`src/rtl/cg_iteration_sequencer_if.sv`:
```
// Start/done handshakes and operand buses between the CG iteration sequencer
// (master) and the conjugate-gradient datapath units (slave).
interface cg_iteration_sequencer_if;
    logic        rr_start;
    logic        rr_done;
    logic [31:0] rr_result;
    logic        ap_start;
    logic        ap_done;
    logic        pap_start;
    logic        pap_done;
    logic        alpha_start;
    logic        alpha_done;
    logic        xr_start;
    logic        x_done;
    logic        r_done;
    logic        rsnew_start;
    logic        rsnew_done;
    logic [31:0] rsnew_result;
    logic        beta_start;
    logic        beta_done;
    logic        p_start;
    logic        p_done;
    logic [31:0] rold;
    logic [31:0] rnew;

    modport master (
        output rr_start, ap_start, pap_start, alpha_start, xr_start,
               rsnew_start, beta_start, p_start, rold, rnew,
        input  rr_done, rr_result, ap_done, pap_done, alpha_done, x_done,
               r_done, rsnew_done, rsnew_result, beta_done, p_done
    );

    modport slave (
        input  rr_start, ap_start, pap_start, alpha_start, xr_start,
               rsnew_start, beta_start, p_start, rold, rnew,
        output rr_done, rr_result, ap_done, pap_done, alpha_done, x_done,
               r_done, rsnew_done, rsnew_result, beta_done, p_done
    );
endinterface

```
`src/rtl/cg_iteration_sequencer.sv`:
```
// Central sequencing FSM for one conjugate-gradient solve: pulses each unit in
// dependency order, holds rsold/rsnew and decides convergence. CG_WATCHDOG_EN adds a per-stage watchdog.
module cg_iteration_sequencer #(
    parameter logic [31:0] TOLERANCE  = 32'h283424DC,
    parameter int          MAX_ITER   = 64,
    parameter int          ITER_W     = 16,
    parameter int          WDOG_LIMIT = 4096
) (
    input  logic                      clk,
    input  logic                      reset,
    input  logic                      go,
    cg_iteration_sequencer_if.master  units,
    output logic                      busy,
    output logic                      done,
    output logic                      converged,
    output logic [ITER_W-1:0]         iter_count,
    output logic                      timeout_err
);

    typedef enum logic [3:0] {
        IDLE, RR_AP, PAP, ALPHA, XR, RSNEW, CHECK, BETA, PUPD, DONE
    } state_t;

    state_t state, next_state;

    logic              rr_flag, ap_flag, x_flag, r_flag;
    logic              rr_ok, ap_ok, x_ok, r_ok;
    logic              first_iter;
    logic              entering;
    logic [31:0]       rold_q, rnew_q;
    logic              converged_q;
    logic [ITER_W-1:0] iter_q, iter_inc;
    logic              rr_start_q, ap_start_q, pap_start_q, alpha_start_q;
    logic              xr_start_q, rsnew_start_q, beta_start_q, p_start_q;

`ifdef CG_WATCHDOG_EN
    logic [31:0]       wdog_cnt;
    logic              waiting;
    logic              wdog_fire;
    logic              timeout_q;
`endif

    // A done may complete a stage in the same cycle it arrives, so the sticky
    // flags are OR-ed with the live inputs; rr is only awaited on the first pass.
    always_comb begin
        next_state = state;
        rr_ok      = ~first_iter | rr_flag | units.rr_done;
        ap_ok      = ap_flag | units.ap_done;
        x_ok       = x_flag | units.x_done;
        r_ok       = r_flag | units.r_done;
        iter_inc   = iter_q + ITER_W'(1);
        case (state)
            IDLE:    if (go) next_state = RR_AP;
            RR_AP:   if (rr_ok && ap_ok) next_state = PAP;
            PAP:     if (units.pap_done) next_state = ALPHA;
            ALPHA:   if (units.alpha_done) next_state = XR;
            XR:      if (x_ok && r_ok) next_state = RSNEW;
            RSNEW:   if (units.rsnew_done) next_state = CHECK;
            CHECK: begin
                if (rnew_q <= TOLERANCE)
                    next_state = DONE;
                else if (iter_inc == ITER_W'(MAX_ITER))
                    next_state = DONE;
                else
                    next_state = BETA;
            end
            BETA:    if (units.beta_done) next_state = PUPD;
            PUPD:    if (units.p_done) next_state = RR_AP;
            DONE:    next_state = IDLE;
            default: next_state = IDLE;
        endcase
`ifdef CG_WATCHDOG_EN
        waiting   = state inside {RR_AP, PAP, ALPHA, XR, RSNEW, BETA, PUPD};
        wdog_fire = 1'b0;
        if (waiting && (next_state == state) && (wdog_cnt == 32'(WDOG_LIMIT - 1))) begin
            next_state = DONE;
            wdog_fire  = 1'b1;
        end
`endif
        entering = (next_state != state);
    end

    always_ff @(posedge clk) begin
        if (reset)
            state <= IDLE;
        else
            state <= next_state;
    end

    // Start pulses are registered off the state entry, so each fires exactly
    // once in the first cycle of its state.
    always_ff @(posedge clk) begin
        if (reset) begin
            rr_start_q    <= 1'b0;
            ap_start_q    <= 1'b0;
            pap_start_q   <= 1'b0;
            alpha_start_q <= 1'b0;
            xr_start_q    <= 1'b0;
            rsnew_start_q <= 1'b0;
            beta_start_q  <= 1'b0;
            p_start_q     <= 1'b0;
        end else begin
            rr_start_q    <= entering && (next_state == RR_AP) && (state == IDLE);
            ap_start_q    <= entering && (next_state == RR_AP);
            pap_start_q   <= entering && (next_state == PAP);
            alpha_start_q <= entering && (next_state == ALPHA);
            xr_start_q    <= entering && (next_state == XR);
            rsnew_start_q <= entering && (next_state == RSNEW);
            beta_start_q  <= entering && (next_state == BETA);
            p_start_q     <= entering && (next_state == PUPD);
        end
    end

    always_ff @(posedge clk) begin
        if (reset) begin
            rr_flag <= 1'b0;
            ap_flag <= 1'b0;
            x_flag  <= 1'b0;
            r_flag  <= 1'b0;
        end else begin
            rr_flag <= (state == RR_AP) && !entering && (rr_flag || (first_iter && units.rr_done));
            ap_flag <= (state == RR_AP) && !entering && (ap_flag || units.ap_done);
            x_flag  <= (state == XR) && !entering && (x_flag || units.x_done);
            r_flag  <= (state == XR) && !entering && (r_flag || units.r_done);
        end
    end

    // rold is loaded from r·r only on the first pass; later passes inherit rnew.
    always_ff @(posedge clk) begin
        if (reset) begin
            rold_q      <= '0;
            rnew_q      <= '0;
            converged_q <= 1'b0;
            iter_q      <= '0;
            first_iter  <= 1'b1;
        end else begin
            case (state)
                IDLE: begin
                    if (go) begin
                        rold_q      <= '0;
                        rnew_q      <= '0;
                        converged_q <= 1'b0;
                        iter_q      <= '0;
                        first_iter  <= 1'b1;
                    end
                end
                RR_AP: begin
                    if (first_iter && units.rr_done && !rr_flag)
                        rold_q <= units.rr_result;
                end
                RSNEW: begin
                    if (units.rsnew_done)
                        rnew_q <= units.rsnew_result;
                end
                CHECK: begin
                    iter_q <= iter_inc;
                    if (rnew_q <= TOLERANCE)
                        converged_q <= 1'b1;
                end
                PUPD: begin
                    if (units.p_done) begin
                        rold_q     <= rnew_q;
                        first_iter <= 1'b0;
                    end
                end
                default: ;
            endcase
        end
    end

`ifdef CG_WATCHDOG_EN
    always_ff @(posedge clk) begin
        if (reset) begin
            wdog_cnt  <= '0;
            timeout_q <= 1'b0;
        end else begin
            if (entering)
                wdog_cnt <= '0;
            else if (waiting)
                wdog_cnt <= wdog_cnt + 32'd1;
            if ((state == IDLE) && go)
                timeout_q <= 1'b0;
            else if (wdog_fire)
                timeout_q <= 1'b1;
        end
    end

    assign timeout_err = timeout_q;
`else
    logic [31:0] wdog_limit_unused;
    assign wdog_limit_unused = 32'(WDOG_LIMIT);
    assign timeout_err       = 1'b0;
`endif

    assign units.rr_start    = rr_start_q;
    assign units.ap_start    = ap_start_q;
    assign units.pap_start   = pap_start_q;
    assign units.alpha_start = alpha_start_q;
    assign units.xr_start    = xr_start_q;
    assign units.rsnew_start = rsnew_start_q;
    assign units.beta_start  = beta_start_q;
    assign units.p_start     = p_start_q;
    assign units.rold        = rold_q;
    assign units.rnew        = rnew_q;

    assign busy       = (state != IDLE);
    assign done       = (state == DONE);
    assign converged  = converged_q;
    assign iter_count = iter_q;

endmodule

```
`src/flat_wrapper.sv`:
```
// flat-port wrapper written by rule: the top's interface ports become plain ports
module cg_iteration_sequencer_flat 
#(
    parameter logic [31:0] TOLERANCE  = 32'h283424DC,
    parameter int          MAX_ITER   = 64,
    parameter int          ITER_W     = 16,
    parameter int          WDOG_LIMIT = 4096
)
  (clk, reset, go, busy, done, converged, iter_count, timeout_err, units_rr_start, units_ap_start, units_pap_start, units_alpha_start, units_xr_start, units_rsnew_start, units_beta_start, units_p_start, units_rold, units_rnew, units_rr_done, units_rr_result, units_ap_done, units_pap_done, units_alpha_done, units_x_done, units_r_done, units_rsnew_done, units_rsnew_result, units_beta_done, units_p_done);
  cg_iteration_sequencer_if units_i ();
  input  logic clk;
  input  logic reset;
  input  logic go;
  output logic busy;
  output logic done;
  output logic converged;
  output logic [ITER_W-1:0] iter_count;
  output logic timeout_err;
  output wire logic [$bits(units_i.rr_start)-1:0] units_rr_start;
  output wire logic [$bits(units_i.ap_start)-1:0] units_ap_start;
  output wire logic [$bits(units_i.pap_start)-1:0] units_pap_start;
  output wire logic [$bits(units_i.alpha_start)-1:0] units_alpha_start;
  output wire logic [$bits(units_i.xr_start)-1:0] units_xr_start;
  output wire logic [$bits(units_i.rsnew_start)-1:0] units_rsnew_start;
  output wire logic [$bits(units_i.beta_start)-1:0] units_beta_start;
  output wire logic [$bits(units_i.p_start)-1:0] units_p_start;
  output wire logic [$bits(units_i.rold)-1:0] units_rold;
  output wire logic [$bits(units_i.rnew)-1:0] units_rnew;
  input wire logic [$bits(units_i.rr_done)-1:0] units_rr_done;
  input wire logic [$bits(units_i.rr_result)-1:0] units_rr_result;
  input wire logic [$bits(units_i.ap_done)-1:0] units_ap_done;
  input wire logic [$bits(units_i.pap_done)-1:0] units_pap_done;
  input wire logic [$bits(units_i.alpha_done)-1:0] units_alpha_done;
  input wire logic [$bits(units_i.x_done)-1:0] units_x_done;
  input wire logic [$bits(units_i.r_done)-1:0] units_r_done;
  input wire logic [$bits(units_i.rsnew_done)-1:0] units_rsnew_done;
  input wire logic [$bits(units_i.rsnew_result)-1:0] units_rsnew_result;
  input wire logic [$bits(units_i.beta_done)-1:0] units_beta_done;
  input wire logic [$bits(units_i.p_done)-1:0] units_p_done;
  assign units_rr_start = units_i.rr_start;
  assign units_ap_start = units_i.ap_start;
  assign units_pap_start = units_i.pap_start;
  assign units_alpha_start = units_i.alpha_start;
  assign units_xr_start = units_i.xr_start;
  assign units_rsnew_start = units_i.rsnew_start;
  assign units_beta_start = units_i.beta_start;
  assign units_p_start = units_i.p_start;
  assign units_rold = units_i.rold;
  assign units_rnew = units_i.rnew;
  assign units_i.rr_done = units_rr_done;
  assign units_i.rr_result = units_rr_result;
  assign units_i.ap_done = units_ap_done;
  assign units_i.pap_done = units_pap_done;
  assign units_i.alpha_done = units_alpha_done;
  assign units_i.x_done = units_x_done;
  assign units_i.r_done = units_r_done;
  assign units_i.rsnew_done = units_rsnew_done;
  assign units_i.rsnew_result = units_rsnew_result;
  assign units_i.beta_done = units_beta_done;
  assign units_i.p_done = units_p_done;
  cg_iteration_sequencer #(.TOLERANCE(TOLERANCE), .MAX_ITER(MAX_ITER), .ITER_W(ITER_W), .WDOG_LIMIT(WDOG_LIMIT)) u_core (.clk(clk), .reset(reset), .go(go), .units(units_i), .busy(busy), .done(done), .converged(converged), .iter_count(iter_count), .timeout_err(timeout_err));
endmodule
```
`config.mk`:
```
export PLATFORM = asap7
export DESIGN_NAME = cg_iteration_sequencer_flat
export DESIGN_NICKNAME = d
export VERILOG_FILES = /design/src/rtl/cg_iteration_sequencer_if.sv /design/src/rtl/cg_iteration_sequencer.sv /design/src/flat_wrapper.sv
export SDC_FILE = /design/constraint.sdc
export NUM_CORES = 1
export LEC_CHECK = 0
export BUFFER_PORTS_ARGS = -buffer_cell BUFx2_ASAP7_75t_R
export CORE_MARGIN = 1
export CORE_UTILIZATION = 35
export CORNER = BC
export DETAILED_ROUTE_END_ITERATION = 8
export PLACE_DENSITY = 0.6
export SLEW_MARGIN = 10
export SYNTH_ARGS = -nofsm -noshare
export SYNTH_HDL_FRONTEND = slang
export SYNTH_SLANG_ARGS = --single-unit
```
`constraint.sdc`:
```
# times in ps, capacitances in fF
create_clock -name clk -period 680 [get_ports clk]
set_input_delay 102 -clock clk [delete_from_list [all_inputs] [get_ports clk]]
set_output_delay 102 -clock clk [all_outputs]
set_load 1 [all_outputs]
```
`asap7_excerpts/config.mk`:
```
# From asap7/config.mk (excerpt)
# A value set with ?= is a default, which the design's own settings replace.
export DONT_USE_CELLS          = *x1p*_ASAP7* *xp*_ASAP7*
export DONT_USE_CELLS          += SDF* ICG*
export IO_PLACER_H             ?= M4
export IO_PLACER_V             ?= M5
export PLACE_DENSITY ?= 0.60
export MIN_ROUTING_LAYER       ?= M2
export MIN_CLK_ROUTING_LAYER   ?= M4
export MAX_ROUTING_LAYER       ?= M7
```
`asap7_excerpts/tech.lef`:
```
# From asap7/lef/asap7_tech_1x_201209.lef (excerpt)
LAYER M2
  TYPE ROUTING ;
  DIRECTION HORIZONTAL ;
  WIDTH 0.018 ;
  PITCH 0.045 0.036 ;
END M2
LAYER M3
  TYPE ROUTING ;
  DIRECTION VERTICAL ;
  PITCH 0.036 ;
  WIDTH 0.018 ;
END M3
LAYER M4
  TYPE ROUTING ;
  DIRECTION HORIZONTAL ;
  PITCH 0.048 ;
  WIDTH 0.024 ;
END M4
LAYER M5
  TYPE ROUTING ;
  DIRECTION VERTICAL ;
  PITCH 0.048 ;
  WIDTH 0.024 ;
END M5
LAYER M6
  TYPE ROUTING ;
  DIRECTION HORIZONTAL ;
  PITCH 0.064 ;
  WIDTH 0.032 ;
END M6
LAYER M7
  TYPE ROUTING ;
  DIRECTION VERTICAL ;
  PITCH 0.064 ;
  WIDTH 0.032 ;
  TYPE ROUTING ;
  DIRECTION VERTICAL ;
END M7
# From asap7/lef/asap7sc7p5t_28_R_1x_220121a.lef (excerpt)
SITE asap7sc7p5t
  CLASS CORE ;
  SIZE 0.054 BY 0.270 ;
END asap7sc7p5t
```
`asap7_excerpts/setRC.tcl`:
```
# From asap7/setRC.tcl (excerpt)
# kohm/um and fF/um, for estimates until the routed wires are extracted.
set_layer_rc -layer M2 -resistance 4.62311E-02 -capacitance 1.84542E-01
set_layer_rc -layer M3 -resistance 3.63251E-02 -capacitance 1.53955E-01
set_layer_rc -layer M4 -resistance 2.03083E-02 -capacitance 1.89434E-01
set_layer_rc -layer M5 -resistance 1.93005E-02 -capacitance 1.71593E-01
set_layer_rc -layer M6 -resistance 1.18619E-02 -capacitance 1.76146E-01
set_layer_rc -layer M7 -resistance 1.25311E-02 -capacitance 1.47030E-01
set_wire_rc -signal -resistance 3.23151E-02 -capacitance 1.73323E-01
set_wire_rc -clock -resistance 5.13971E-02 -capacitance 1.44549E-01
```
`asap7_excerpts/cells.lib`:
```
/* An excerpt, not the whole library; the values are those that the flow read. Cells: for some kinds
   of gate, the type with the most instances after synthesis (run 1). Some cells of the worst setup
   path after synthesis (run 1) are included. Some of that path's arcs have their delay table, in
   full. Further tables are examples, with their first few index points only. Units and nominal
   conditions, the same in each file, are given once. Other cells, attributes and tables are
   omitted. */
/* asap7/lib/NLDM/asap7sc7p5t_INVBUF_RVT_FF_nldm_220122.lib.gz */
library (asap7sc7p5t_INVBUF_RVT_FF_nldm_211120) {
  delay_model : table_lookup;
  capacitive_load_unit (1,ff);
  leakage_power_unit : "1pW";
  time_unit : "1ps";
  voltage_unit : "1V";
  nom_temperature : 0;
  nom_voltage : 0.77;
  operating_conditions (PVT_0P77V_0C) {
    process : 1;
    temperature : 0;
    voltage : 0.77;
  }
  lu_table_template (delay_template_7x7_x1) {
    variable_1 : input_net_transition;
    variable_2 : total_output_net_capacitance;
  }
  cell (INVx1_ASAP7_75t_R) {
    area : 0.04374;
    leakage_power () {
      value : 32.6162;
    }
    pin (Y) {
      direction : output;
      function : "!A";
      timing () {
        related_pin : "A";
        timing_sense : negative_unate;
        timing_type : combinational;
        cell_rise (delay_template_7x7_x1) {
          index_1 ("5, 10, 20, 40, 80, 160, 320");
          index_2 ("0.72, 1.44, 2.88, 5.76, 11.52, 23.04, 46.08");
          values ( \
            "5.14806, 7.10554, 10.9386, 18.4988, 33.611, 63.8098, 124.057", \
            "6.61307, 8.77241, 12.5882, 20.1878, 35.2695, 65.3812, 125.717", \
            "8.68634, 11.5546, 16.0743, 23.6779, 38.7117, 68.7532, 129.057", \
            "11.5826, 15.3862, 21.4407, 30.6086, 45.8807, 76.0423, 136.01", \
            "15.5679, 20.7902, 28.861, 41.2033, 59.6935, 89.9615, 149.886", \
            "21.3729, 28.3053, 39.0587, 55.8996, 80.5968, 117.616, 178.899", \
            "30.1036, 39.2435, 53.6985, 75.924, 109.691, 159.007, 233.942" \
          );
        }
      }
    }
    pin (A) {
      direction : input;
      capacitance : 0.683716;
    }
  }
}
/* asap7/lib/NLDM/asap7sc7p5t_OA_RVT_FF_nldm_211120.lib.gz */
library (asap7sc7p5t_OA_RVT_FF_nldm_211120) {
  cell (OA21x2_ASAP7_75t_R) {
    area : 0.10206;
    leakage_power () {
      value : 118.393;
    }
    pin (Y) {
      direction : output;
      function : "(A1 * B) + (A2 * B)";
    }
    pin (A1) {
      direction : input;
      capacitance : 0.618357;
    }
    pin (A2) {
      direction : input;
      capacitance : 0.64849;
    }
    pin (B) {
      direction : input;
      capacitance : 0.636321;
    }
  }
}
/* asap7/lib/NLDM/asap7sc7p5t_SIMPLE_RVT_FF_nldm_211120.lib.gz */
library (asap7sc7p5t_SIMPLE_RVT_FF_nldm_250407) {
  power_lut_template (power_template_7x7) {
    variable_1 : input_transition_time;
    variable_2 : total_output_net_capacitance;
  }
  cell (AND3x1_ASAP7_75t_R) {
    area : 0.08748;
    cell_leakage_power : 64.4823;
    leakage_power () {
      value : 64.4823;
    }
    pin (Y) {
      direction : output;
      function : "(A * B * C)";
      internal_power () {
        related_pin : "C";
        rise_power (power_template_7x7) {
          index_1 ("5, 10");
          index_2 ("0.72, 1.44, 2.88");
          values ( \
            "0.362125, 0.371959, 0.383826", \
            "0.351447, 0.361175, 0.373079" \
          );
        }
      }
    }
    pin (A) {
      direction : input;
      capacitance : 0.653322;
    }
    pin (B) {
      direction : input;
      capacitance : 0.612447;
    }
    pin (C) {
      direction : input;
      capacitance : 0.645417;
    }
  }
  cell (NOR2x1_ASAP7_75t_R) {
    area : 0.08748;
    cell_leakage_power : 45.8729;
    leakage_power () {
      value : 45.8729;
    }
    pin (Y) {
      direction : output;
      function : "(!A * !B)";
    }
    pin (A) {
      direction : input;
      capacitance : 1.08944;
    }
    pin (B) {
      direction : input;
      capacitance : 1.10419;
    }
  }
}
/* asap7/lib/NLDM/asap7sc7p5t_SEQ_RVT_FF_nldm_220123.lib */
library (asap7sc7p5t_SEQ_RVT_FF_nldm_220123) {
  lu_table_template (delay_template_7x7) {
    variable_1 : input_net_transition;
    variable_2 : total_output_net_capacitance;
  }
  power_lut_template (passive_power_template_7x1) {
    variable_1 : input_transition_time;
  }
  cell (DFFHQNx1_ASAP7_75t_R) {
    area : 0.2916;
    leakage_power () {
      value : 150.698;
    }
    pin (QN) {
      direction : output;
      function : "IQN";
      timing () {
        related_pin : "CLK";
        timing_sense : non_unate;
        timing_type : rising_edge;
        cell_fall (delay_template_7x7) {
          index_1 ("5, 10, 20, 40, 80, 160, 320");
          index_2 ("0.72, 1.44, 2.88, 5.76, 11.52, 23.04, 46.08");
          values ( \
            "32.221, 35.789, 41.5655, 50.4255, 65.2031, 92.4605, 145.878", \
            "33.746, 37.3171, 43.095, 51.954, 66.7169, 93.9906, 147.409", \
            "36.461, 40.0331, 45.8049, 54.6668, 69.46, 96.7046, 150.123", \
            "40.3932, 43.9543, 49.7248, 58.5865, 73.3693, 100.627, 154.045", \
            "45.564, 49.1282, 54.8955, 63.7651, 78.5317, 105.809, 159.231", \
            "52.3004, 55.8437, 61.6145, 70.4879, 85.2735, 112.537, 165.966", \
            "60.604, 64.1543, 69.9242, 78.7897, 93.5819, 120.861, 174.31" \
          );
        }
      }
    }
    pin (CLK) {
      direction : input;
      capacitance : 0.52201;
      internal_power () {
        when : "(!D * !QN)";
        fall_power (passive_power_template_7x1) {
          index_1 ("5, 10");
          values ( \
            "0.729938, 0.724046" \
          );
        }
      }
    }
    pin (D) {
      direction : input;
      capacitance : 0.62135;
    }
    ff (IQN,IQNN) {
      clocked_on : "CLK";
      next_state : "!D";
    }
  }
}
```
Cells and area after synthesis (run 1), for the excerpt's cell types:

Instances and area
* INVx1: count 107, area 4.680 um^2
* DFFHQNx1: count 98, area 28.577 um^2
* AND3x1: count 56, area 4.899 um^2
* OA21x2: count 46, area 4.695 um^2
* NOR2x1: count 46, area 4.024 um^2
* types not in the excerpt (29): count 263, area 26.856 um^2
* all cells: count 616, area 73.731 um^2

Cell delays on the worst setup path before layout (run 1):

No wires, ideal clock.

* path type: register to output
* clock arrival at the launching flip-flop: 0.0 ps

Arc by arc
* DFFHQNx1: arc CLK -> QN, edges rise -> fall, slew at the input 0.0 ps, load 0.58 fF, cell delay 30.0 ps, output arrival 30.0 ps
* BUFx2: arc A -> Y, edges fall -> fall, slew at the input 12.0 ps, load 5.91 fF, cell delay 21.8 ps, output arrival 51.8 ps
* INVx1: arc A -> Y, edges fall -> rise, slew at the input 17.7 ps, load 3.65 fF, cell delay 17.3 ps, output arrival 69.1 ps
* AND2x2: arc A -> Y, edges rise -> rise, slew at the input 25.1 ps, load 1.62 fF, cell delay 18.3 ps, output arrival 87.5 ps
* BUFx2: arc A -> Y, edges rise -> rise, slew at the input 9.3 ps, load 5.23 fF, cell delay 19.8 ps, output arrival 107.3 ps
* BUFx2: arc A -> Y, edges rise -> rise, slew at the input 18.5 ps, load 5.30 fF, cell delay 22.4 ps, output arrival 129.7 ps
* AND3x1: arc C -> Y, edges rise -> rise, slew at the input 18.8 ps, load 1.00 fF, cell delay 19.9 ps, output arrival 149.6 ps

* data arrival time: 149.6 ps
* required time: 578.0 ps
* setup slack: 428.4 ps

==> impl_metrics.json, run 1 <==
{
  "tritoncts": "built",
  "worst_slew_margin_rel_pct": 14.9,
  "placement_rows": 53,
  "io_buffer_count": 166,
  "power.share.combinational_pct": 22.2,
  "drt_first_iter_violations": 290,
  "cp_slowest_cell": "NOR2x1_ASAP7_75t_R",
  "grt_start_max_net_pins": 65,
  "critical_path.cell_chain": "INVx1, AND4x1, AO21x1, NOR2x1, AO221x1, AND3x1",
  "seq_power_share_pct": 51.2,
  "critPathCaptureType": "flip-flop",
  "path_clk_slew_ps": 22,
  "clock_skew_ps": 4.05,
  "post_synth_instance_area_um2": 73.7,
  "timing.critical_path.arrival_ps": 501,
  "crit_family": "simple AND/OR/NAND/NOR gates",
  "syn_to_final_growth_pct": 17.9,
  "slew_viol_final": 0,
  "crit_required_ps": 729,
  "most_common_cell_after_layout_fill_and_taps_aside": "BUFx2_ASAP7_75t_R",
  "clk-insertion-delay-late_ps": 50,
  "ctsResizeCount": 0,
  "num-nets-final": 822,
  "power_frac_clock_pct": 26.6,
  "fp.dieW_um": 16.5,
  "yosys_warnings": 1,
  "postSynthRegisterBits": 98,
  "peakVddDrop_uv": 1240,
  "die_h_um": 16.5,
  "setup_violations": 0,
  "drt.antenna.violating_nets": 0,
  "antenna_cells": 0,
  "class_of_the_most_critical_setup_path": "reg -> reg",
  "ios": 168,
  "wl_per_cell_um": 2.37,
  "grt.total_usage_pct": 8.77,
  "worstHoldEndpoint": "u_core.ap_flag",
  "cellLeakagePower_uw": 0.0555,
  "totalWireLength_um": 2030,
  "pre_repair_dr_iteration_count": 4,
  "maxCapViolCount": 0,
  "startpoint_class": "flip-flop",
  "globalRoute.totalOverflow": 0,
  "timing.hold.worst.class": "reg -> reg",
  "hold_path.startpoint": "u_core.ap_flag",
  "start_util_pct": 35.6,
  "worst_r2r_startpoint": "u_core.state[3]",
  "gp_congestion": 0.565,
  "layout.cells.most_common_list": "BUFx2_ASAP7_75t_R, INVx1_ASAP7_75t_R, DFFHQNx1_ASAP7_75t_R",
  "final_hold_viol_count": 0,
  "seq_area_frac_synth_pct": 38.8,
  "detailed_place_hpwl_um": 1510,
  "tritoncts.num_buffers": 9,
  "final.fill_count": 1132,
  "dr_total_vias": 6347,
  "grt_setup_unrepaired": "false",
  "run_status": "completed",
  "cts.sink_count": 98,
  "clock.fmax_mhz": 2210,
  "ctsLongestPathBuffers": 2,
  "power.density_nw_per_um2": 5340,
  "postCtsSetupRepairBufs": 0,
  "die_area_um2": 273,
  "r2r_end": "u_core.units.rold[18]",
  "totalNegativeSetupSlack_ps": 0,
  "critPathBufInv": 1,
  "via_per_inst": 7.41,
  "tightest_slew_ps": 272,
  "p_switching_uw": 136,
  "syn-instance-count": 616,
  "post-route-drc-count": 0,
  "total_power_consumption_uw": 464,
  "worstPathMaxFanout": 34,
  "worstHoldPathCells": 2,
  "layout_worst_path_cycle_share_pct": 66.6,
  "syn_avg_cell_area_um2": 0.120,
  "cts_max_level": 3,
  "grt_first_pass_wirelength_um": 2980,
  "r2r_slack_ps": 227,
  "grt_pass1_vias": 5776,
  "reg2regPathDepth": 6,
  "postSynthNetCount": 692,
  "synthDistinctLibCells": 34,
  "cts.root.buffer_cell": "BUFx4_ASAP7_75t_R",
  "core_area_um2": 207,
  "power.internal_uw": 328,
  "holdBufCountCts": 0,
  "p_sw_share_pct": 29.3,
  "drive_above_1_share_pct": 39.4,
  "post-route-min-period_ps": 453,
  "critical-path-max-stage-delay_ps": 108
}
tightest hold or removal path, delay by kind of cell (launching register included):
family	cells	cell delay, ps
buffers and inverters	1	6
AO/OA/AOI/OAI	1	16
flip-flops	1	39
flip-flops by register name, indices dropped and copies added (netlist names), 4 cells and up:
name / count
u_core.state: 4
u_core.units.rold: 32
u_core.units.rnew: 32
u_core.iter_count: 16
power groups by stage:
stage / Sequential [µW] / Clock [µW] / Combinational (µW)
after floorplan: 245 / 0 / 77.2
after global placement: 246 / 0 / 102
after detailed placement: 246 / 0 / 102
after CTS: 238 / 125 / 103
after global routing: 238 / 131 / 107
final: 238 / 124 / 103
synthesized netlist by cell type:
| cell type | instances | share of area (%) |
|---|---|---|
| AOI221x1_ASAP7_75t_R | 1 | 0.28 |
| TIELOx1_ASAP7_75t_R | 1 | 0.059 |
| NAND3x2_ASAP7_75t_R | 1 | 0.40 |
| AND3x1_ASAP7_75t_R | 56 | 6.6 |
| AND4x1_ASAP7_75t_R | 7 | 0.97 |
| NAND2x1_ASAP7_75t_R | 15 | 1.8 |
| BUFx2_ASAP7_75t_R | 44 | 4.4 |
| OR3x1_ASAP7_75t_R | 42 | 5.0 |
| AO221x1_ASAP7_75t_R | 5 | 0.99 |
| NAND3x1_ASAP7_75t_R | 1 | 0.22 |
| BUFx3_ASAP7_75t_R | 2 | 0.24 |
| OA21x2_ASAP7_75t_R | 46 | 6.4 |
| BUFx6f_ASAP7_75t_R | 2 | 0.40 |
| OR5x1_ASAP7_75t_R | 6 | 0.95 |
| INVx1_ASAP7_75t_R | 107 | 6.3 |
| AOI21x1_ASAP7_75t_R | 7 | 1.1 |
| OR4x1_ASAP7_75t_R | 8 | 1.1 |
| DFFHQNx1_ASAP7_75t_R | 98 | 39 |
| AO221x2_ASAP7_75t_R | 1 | 0.22 |
| AO21x1_ASAP7_75t_R | 10 | 1.2 |
| AND2x2_ASAP7_75t_R | 14 | 1.7 |
| AND5x1_ASAP7_75t_R | 1 | 0.16 |
| AO22x1_ASAP7_75t_R | 1 | 0.18 |
| OAI22x1_ASAP7_75t_R | 2 | 0.40 |
| AO31x2_ASAP7_75t_R | 1 | 0.32 |
| OAI21x1_ASAP7_75t_R | 10 | 1.6 |
| XNOR2x2_ASAP7_75t_R | 3 | 0.65 |
| OR3x4_ASAP7_75t_R | 4 | 0.71 |
| OA211x2_ASAP7_75t_R | 32 | 5.1 |
| NOR3x1_ASAP7_75t_R | 2 | 0.44 |
| AO32x1_ASAP7_75t_R | 30 | 4.7 |
| OR2x2_ASAP7_75t_R | 7 | 0.83 |
| OR4x2_ASAP7_75t_R | 3 | 0.47 |
| NOR2x1_ASAP7_75t_R | 46 | 5.5 |
logic make-up after synthesis:
group           share of synthesized area [%]
simple gates                             26.8
xor+xnor                                0.653
other cells                            0.0593
compound gates                           22.4
flops                                    38.8
buf+inv                                  11.3
how the worst max path moves through the flow:
stage               startpoint               endpoint  cells past startpoint
4_1_cts        u_core.state[3]  u_core.units.rold[13]                      6
5_1_grt        u_core.state[3]  u_core.units.rold[13]                      6
3_5_place_dp   u_core.state[3]  u_core.units.rold[13]                      6
3_3_place_gp   u_core.state[3]  u_core.units.rold[28]                      6
2_1_floorplan  u_core.state[0]                   done                      6
6_report       u_core.state[3]  u_core.units.rold[18]                      6
per-stage QoR:
step	util [%]	instance area [µm²]	std cells	setup slack (ps)	hold WS (ps)
CTS	42.0	87.0	857	242	47.6
floorplan	-	73.7	616	428	45.6
global route	42.0	87.0	857	218	49.4
finish	42.0	87.0	857	227	47.7
detailed placement	41.2	85.4	841	239	47.0
global placement	41.2	85.4	841	245	46.8
cell type report:
type | count | area, µm² | share of cell area, %
repair buffers | 167 | 12.2 | 14.0
flip-flops and latches | 98 | 28.6 | 32.9
tie cells | 1 | 0.0437 | 0.0503
well taps | 106 | 3.09 | 3.55
inverters | 107 | 4.68 | 5.38
clock inverters | 5 | 0.452 | 0.520
clock buffers | 11 | 1.15 | 1.32
multi-input cells | 362 | 36.8 | 42.3
routing by layer:
metal	track usage [%]	wire length [µm]	vias to the layer above
M1	-	-	2372
M2	19.9	738	3348
M3	16.2	895	504
M4	2.84	244	123
M5	4.24	148	0
M6	0	0	0
M7	0	0	-
Power figures use the tool's default switching activity.
==> run 2, diff against run 1 <==
- clock period: 680 -> 475 ps (I/O delays scaled with it)
==> impl_metrics.json, run 2 (same netlist as run 1, synthesis figures left out) <==
{
  "timing.critical_path.arrival_ps": 393,
  "postCtsSetupRepairBufs": 0,
  "die_area_um2": 273,
  "layout_worst_path_cycle_share_pct": 72.4,
  "startpoint_class": "flip-flop",
  "maxCapViolCount": 0,
  "grt_setup_unrepaired": "false",
  "total_power_consumption_uw": 673,
  "die_h_um": 16.5,
  "ios": 168,
  "setup_violations": 0,
  "antenna_cells": 0,
  "drive_above_1_share_pct": 40.0,
  "via_per_inst": 7.27,
  "layoutNonFillerInstCount": 864,
  "peakVddDrop_uv": 2000,
  "path_common_cell": "BUFx3_ASAP7_75t_R",
  "critical_path.cell_chain": "INVx1, AND4x1, BUFx3, AO21x1, BUFx3, NOR2x1, AO221x1, AND3x1",
  "power.density_nw_per_um2": 7670,
  "globalRoute.totalOverflow": 0,
  "run_status": "completed",
  "preCtsSetupSlack_ps": 141,
  "syn_to_final_growth_pct": 18.9,
  "grt.total_usage_pct": 8.82,
  "critPathCaptureType": "flip-flop",
  "worstHoldPathCells": 2,
  "num-nets-final": 829,
  "detailed_place_hpwl_um": 1530,
  "critical-path-max-stage-delay_ps": 76,
  "clock.fmax_mhz": 2910,
  "final_hold_viol_count": 0,
  "timing.hold.worst.class": "in -> reg",
  "placement_rows": 53,
  "grt_first_pass_wirelength_um": 3000,
  "pre_repair_dr_iteration_count": 4,
  "tritoncts": "built",
  "clk-insertion-delay-late_ps": 50,
  "totalNegativeSetupSlack_ps": 0,
  "cellLeakagePower_uw": 0.0562,
  "start_util_pct": 35.6,
  "cts.root.buffer_cell": "BUFx4_ASAP7_75t_R",
  "clock_skew_ps": 3.85,
  "most_common_cell_after_layout_fill_and_taps_aside": "BUFx2_ASAP7_75t_R",
  "worst_slew_margin_rel_pct": 52.6,
  "holdBufCountCts": 0,
  "critPathLaunch": "u_core.state[3]",
  "slew_viol_final": 0,
  "seqCellArea_um2": 28.6,
  "multiInputGateArea_um2": 36.8,
  "dr_total_vias": 6279,
  "ctsResizeCount": 0,
  "final.fill_count": 1082,
  "hold_path.startpoint": "go",
  "wl_per_cell_um": 2.36,
  "path_clk_slew_ps": 23,
  "tightest_slew_ps": 152,
  "cp_slowest_cell": "NOR2x1_ASAP7_75t_R",
  "layout.cells.most_common_list": "BUFx2_ASAP7_75t_R, INVx1_ASAP7_75t_R, DFFHQNx1_ASAP7_75t_R",
  "grt_pass1_vias": 5782,
  "drt_first_iter_violations": 260,
  "drt.antenna.violating_nets": 0,
  "core_area_um2": 207,
  "post_layout_worst_setup_margin_ps": 131,
  "tritoncts.num_buffers": 9,
  "grt_start_max_net_pins": 44,
  "ctsLongestPathBuffers": 2,
  "worstHoldEndpoint": "u_core.units.rr_start",
  "crit_required_ps": 524,
  "worst_r2r_startpoint": "u_core.state[3]",
  "post-route-drc-count": 0,
  "totalWireLength_um": 2040,
  "class_of_the_most_critical_setup_path": "reg -> reg",
  "post-route-min-period_ps": 344,
  "fp.dieW_um": 16.5,
  "r2r_end": "u_core.units.rold[13]",
  "gp_congestion": 0.586,
  "cts.sink_count": 98,
  "reg2regPathDepth": 8,
  "place.detailed.instances": 848,
  "cts_max_level": 3,
  "io_buffer_count": 166,
  "r2r_slack_ps": 131,
  "worstPathMaxFanout": 34
}
## run 2: stage by stage
step / cell area [µm²] / hold slack [ps] / utilization (%)
2_1_floorplan: 73.7 / 45.6 / -
3_3_place_gp: 86.0 / 47.1 / 41.5
3_5_place_dp: 86.0 / 46.8 / 41.5
4_1_cts: 87.7 / 28.2 / 42.3
5_1_grt: 87.7 / 27.5 / 42.3
6_report: 87.7 / 29.9 / 42.3
## run 2: final cells by class
type	count	area share, %
multi-input combinational	362	41.9
inverter	107	5.34
clock inverter	5	0.499
clock buffer	11	1.45
sequential	98	32.6
tie	1	0.0499
timing repair buffer	174	14.6
tap	106	3.53
## run 2: worst max-delay path, delay by kind of cell (launching register included)
kind,cells,cell delay (ps)
AOI/OAI and AO/OA,2,61
and+or+nand+nor,3,115
DFF,1,58
buffers and inverters,3,97
## run 2: how the worst max path moves through the flow
stage	to	slack, ps	depth (start not counted)
after floorplan	u_core.state[3]	240	8
after CTS	u_core.units.rold[13]	142	8
after global routing	u_core.units.rold[13]	123	8
after global placement	u_core.units.rold[13]	146	8
final	u_core.units.rold[13]	131	8
after detailed placement	u_core.units.rold[13]	141	8
## run 2: power by group
group	total (µW)	internal (µW)	switching, µW
Combinational	147	72.4	74.9
Sequential	340	334	6.35
Clock	185	72.0	113
Total	673	478	195
## run 2: per-layer routing
| metal | GRT usage, % | wire, µm |
|---|---|---|
| M7 | 0 | 0 |
| M6 | 0 | 0 |
| M5 | 4.27 | 152 |
| M4 | 2.40 | 194 |
| M3 | 16.0 | 891 |
| M2 | 20.7 | 796 |
==> run 3, diff against run 2 <==
- clock period: 475 -> 320 ps (I/O delays scaled with it)
==> impl_metrics.json, run 3 (same netlist as run 1, synthesis figures left out) <==
{
  "totalWireLength_um": 2060,
  "cp_slowest_cell": "DFFHQNx1_ASAP7_75t_R",
  "drt_first_iter_violations": 207,
  "class_of_the_most_critical_setup_path": "reg -> out",
  "cts_max_level": 3,
  "clock_skew_ps": 3.51,
  "placed_cell_area_um2": 86.5,
  "core_area_um2": 207,
  "finalInstanceArea_um2": 88.3,
  "hold_path.startpoint": "go",
  "peakVddDrop_uv": 2790,
  "placement_rows": 53,
  "maxCapViolCount": 0,
  "startpoint_class": "flip-flop",
  "most_common_cell_after_layout_fill_and_taps_aside": "BUFx2_ASAP7_75t_R",
  "critical_path.cell_chain": "INVx1, AND2x2, BUFx3, AND3x1, BUFx2",
  "worstPathMaxFanout": 29,
  "layoutNonFillerInstCount": 868,
  "tritoncts": "built",
  "grt_util_m4_pct": 2.26,
  "start_util_pct": 35.6,
  "worst_slew_margin_rel_pct": 61.4,
  "die_h_um": 16.5,
  "grt_setup_unrepaired": "false",
  "num-nets-final": 834,
  "final_hold_viol_count": 0,
  "tightest_slew_ps": 123,
  "worst_r2r_startpoint": "u_core.iter_count[6]",
  "slew_viol_final": 0,
  "power.density_nw_per_um2": 11500,
  "detailed_place_hpwl_um": 1540,
  "total_power_consumption_uw": 1010,
  "cts.root.buffer_cell": "BUFx4_ASAP7_75t_R",
  "globalRoute.totalOverflow": 0,
  "drt.antenna.violating_nets": 0,
  "ctsLongestPathBuffers": 2,
  "ios": 168,
  "grt_use_m3_pct": 16.8,
  "syn_to_final_growth_pct": 19.7,
  "routed-wl-m4_um": 184,
  "layout_worst_path_cycle_share_pct": 83.4,
  "drive_above_1_share_pct": 40.3,
  "path_clk_slew_ps": 22,
  "ctsResizeCount": 0,
  "busiest_layer": "M2",
  "post-route-min-period_ps": 267,
  "clk-insertion-delay-late_ps": 50,
  "io_buffer_count": 166,
  "crit_required_ps": 272,
  "place.detailed.instances": 853,
  "gp_congestion": 0.573,
  "critical-path-max-stage-delay_ps": 58,
  "tritoncts.num_buffers": 9,
  "post-route-drc-count": 0,
  "m3WireLength_um": 930,
  "layout.cells.most_common_list": "BUFx2_ASAP7_75t_R, INVx1_ASAP7_75t_R, DFFHQNx1_ASAP7_75t_R",
  "via_per_inst": 7.28,
  "cts.sink_count": 98,
  "run_status": "completed",
  "dr_total_vias": 6323,
  "setup_violations": 0,
  "m2Wirelength_um": 816,
  "fp.dieW_um": 16.5,
  "cellLeakagePower_uw": 0.0570,
  "holdWs_ps": 7.31,
  "critPathCaptureType": "output port",
  "die_area_um2": 273,
  "antenna_cells": 0,
  "grt_first_pass_wirelength_um": 3040,
  "timing.hold.worst.class": "in -> reg",
  "critPathLaunch": "u_core.state[0]",
  "grt.total_usage_pct": 8.94,
  "m2_usage_pct": 21.3,
  "clock.fmax_mhz": 3750,
  "holdBufCountCts": 0,
  "wl_per_cell_um": 2.37,
  "postCtsSetupRepairBufs": 0,
  "grt_start_max_net_pins": 72,
  "pre_repair_dr_iteration_count": 4,
  "totalNegativeSetupSlack_ps": 0,
  "grt_pass1_vias": 5842,
  "timing.critical_path.arrival_ps": 219
}
run 3: cell count changes in the layout (fill, tap and decap cells not counted):
cell and change:
INVx6_ASAP7_75t_R -1, BUFx6f_ASAP7_75t_R +2, BUFx12_ASAP7_75t_R +1, BUFx3_ASAP7_75t_R +3
INVx3_ASAP7_75t_R -1
run 3: final timing paths:
kind | to | slack, ps | depth (start not counted)
min reg2reg | u_core.r_flag | 48 | 2
min | u_core.units.rr_start | 7 | 2
max reg2reg | u_core.state[3] | 61 | 6
max | done | 53 | 5
run 3: power breakdown:
group	switching, µW	internal, µW
Combinational	112	110
Clock	163	123
Sequential	9.43	495
run 3: final cells by class:
class	count	area, µm²
multi-input combinational	362	36.8
fill	1131	119
tie	1	0.0437
tap	106	3.09
inverter	107	4.68
timing repair buffer	179	13.4
sequential	98	28.6
clock inverter	3	0.248
clock buffer	12	1.50
run 3: critical path, delay by kind of cell, from the launching register on:
kind / cells / cell delay [ps]
AND/OR/NAND/NOR: 2 / 41
buffers and inverters: 3 / 68
flip-flops: 1 / 58
run 3: layer usage:
layer	up-vias	part of all wire [%]
M7	-	0
M6	0	0
M5	0	6.1
M4	121	8.9
M3	463	45
M2	3344	40
M1	2395	-
run 3: stage by stage:
stage | setup WS (ps) | utilization, %
6_report | 53.0 | 42.6
5_1_grt | 43.9 | 42.6
4_1_cts | 49.8 | 42.6
3_5_place_dp | 68.3 | 41.8
3_3_place_gp | 70.9 | 41.8
2_1_floorplan | 84.8 | -
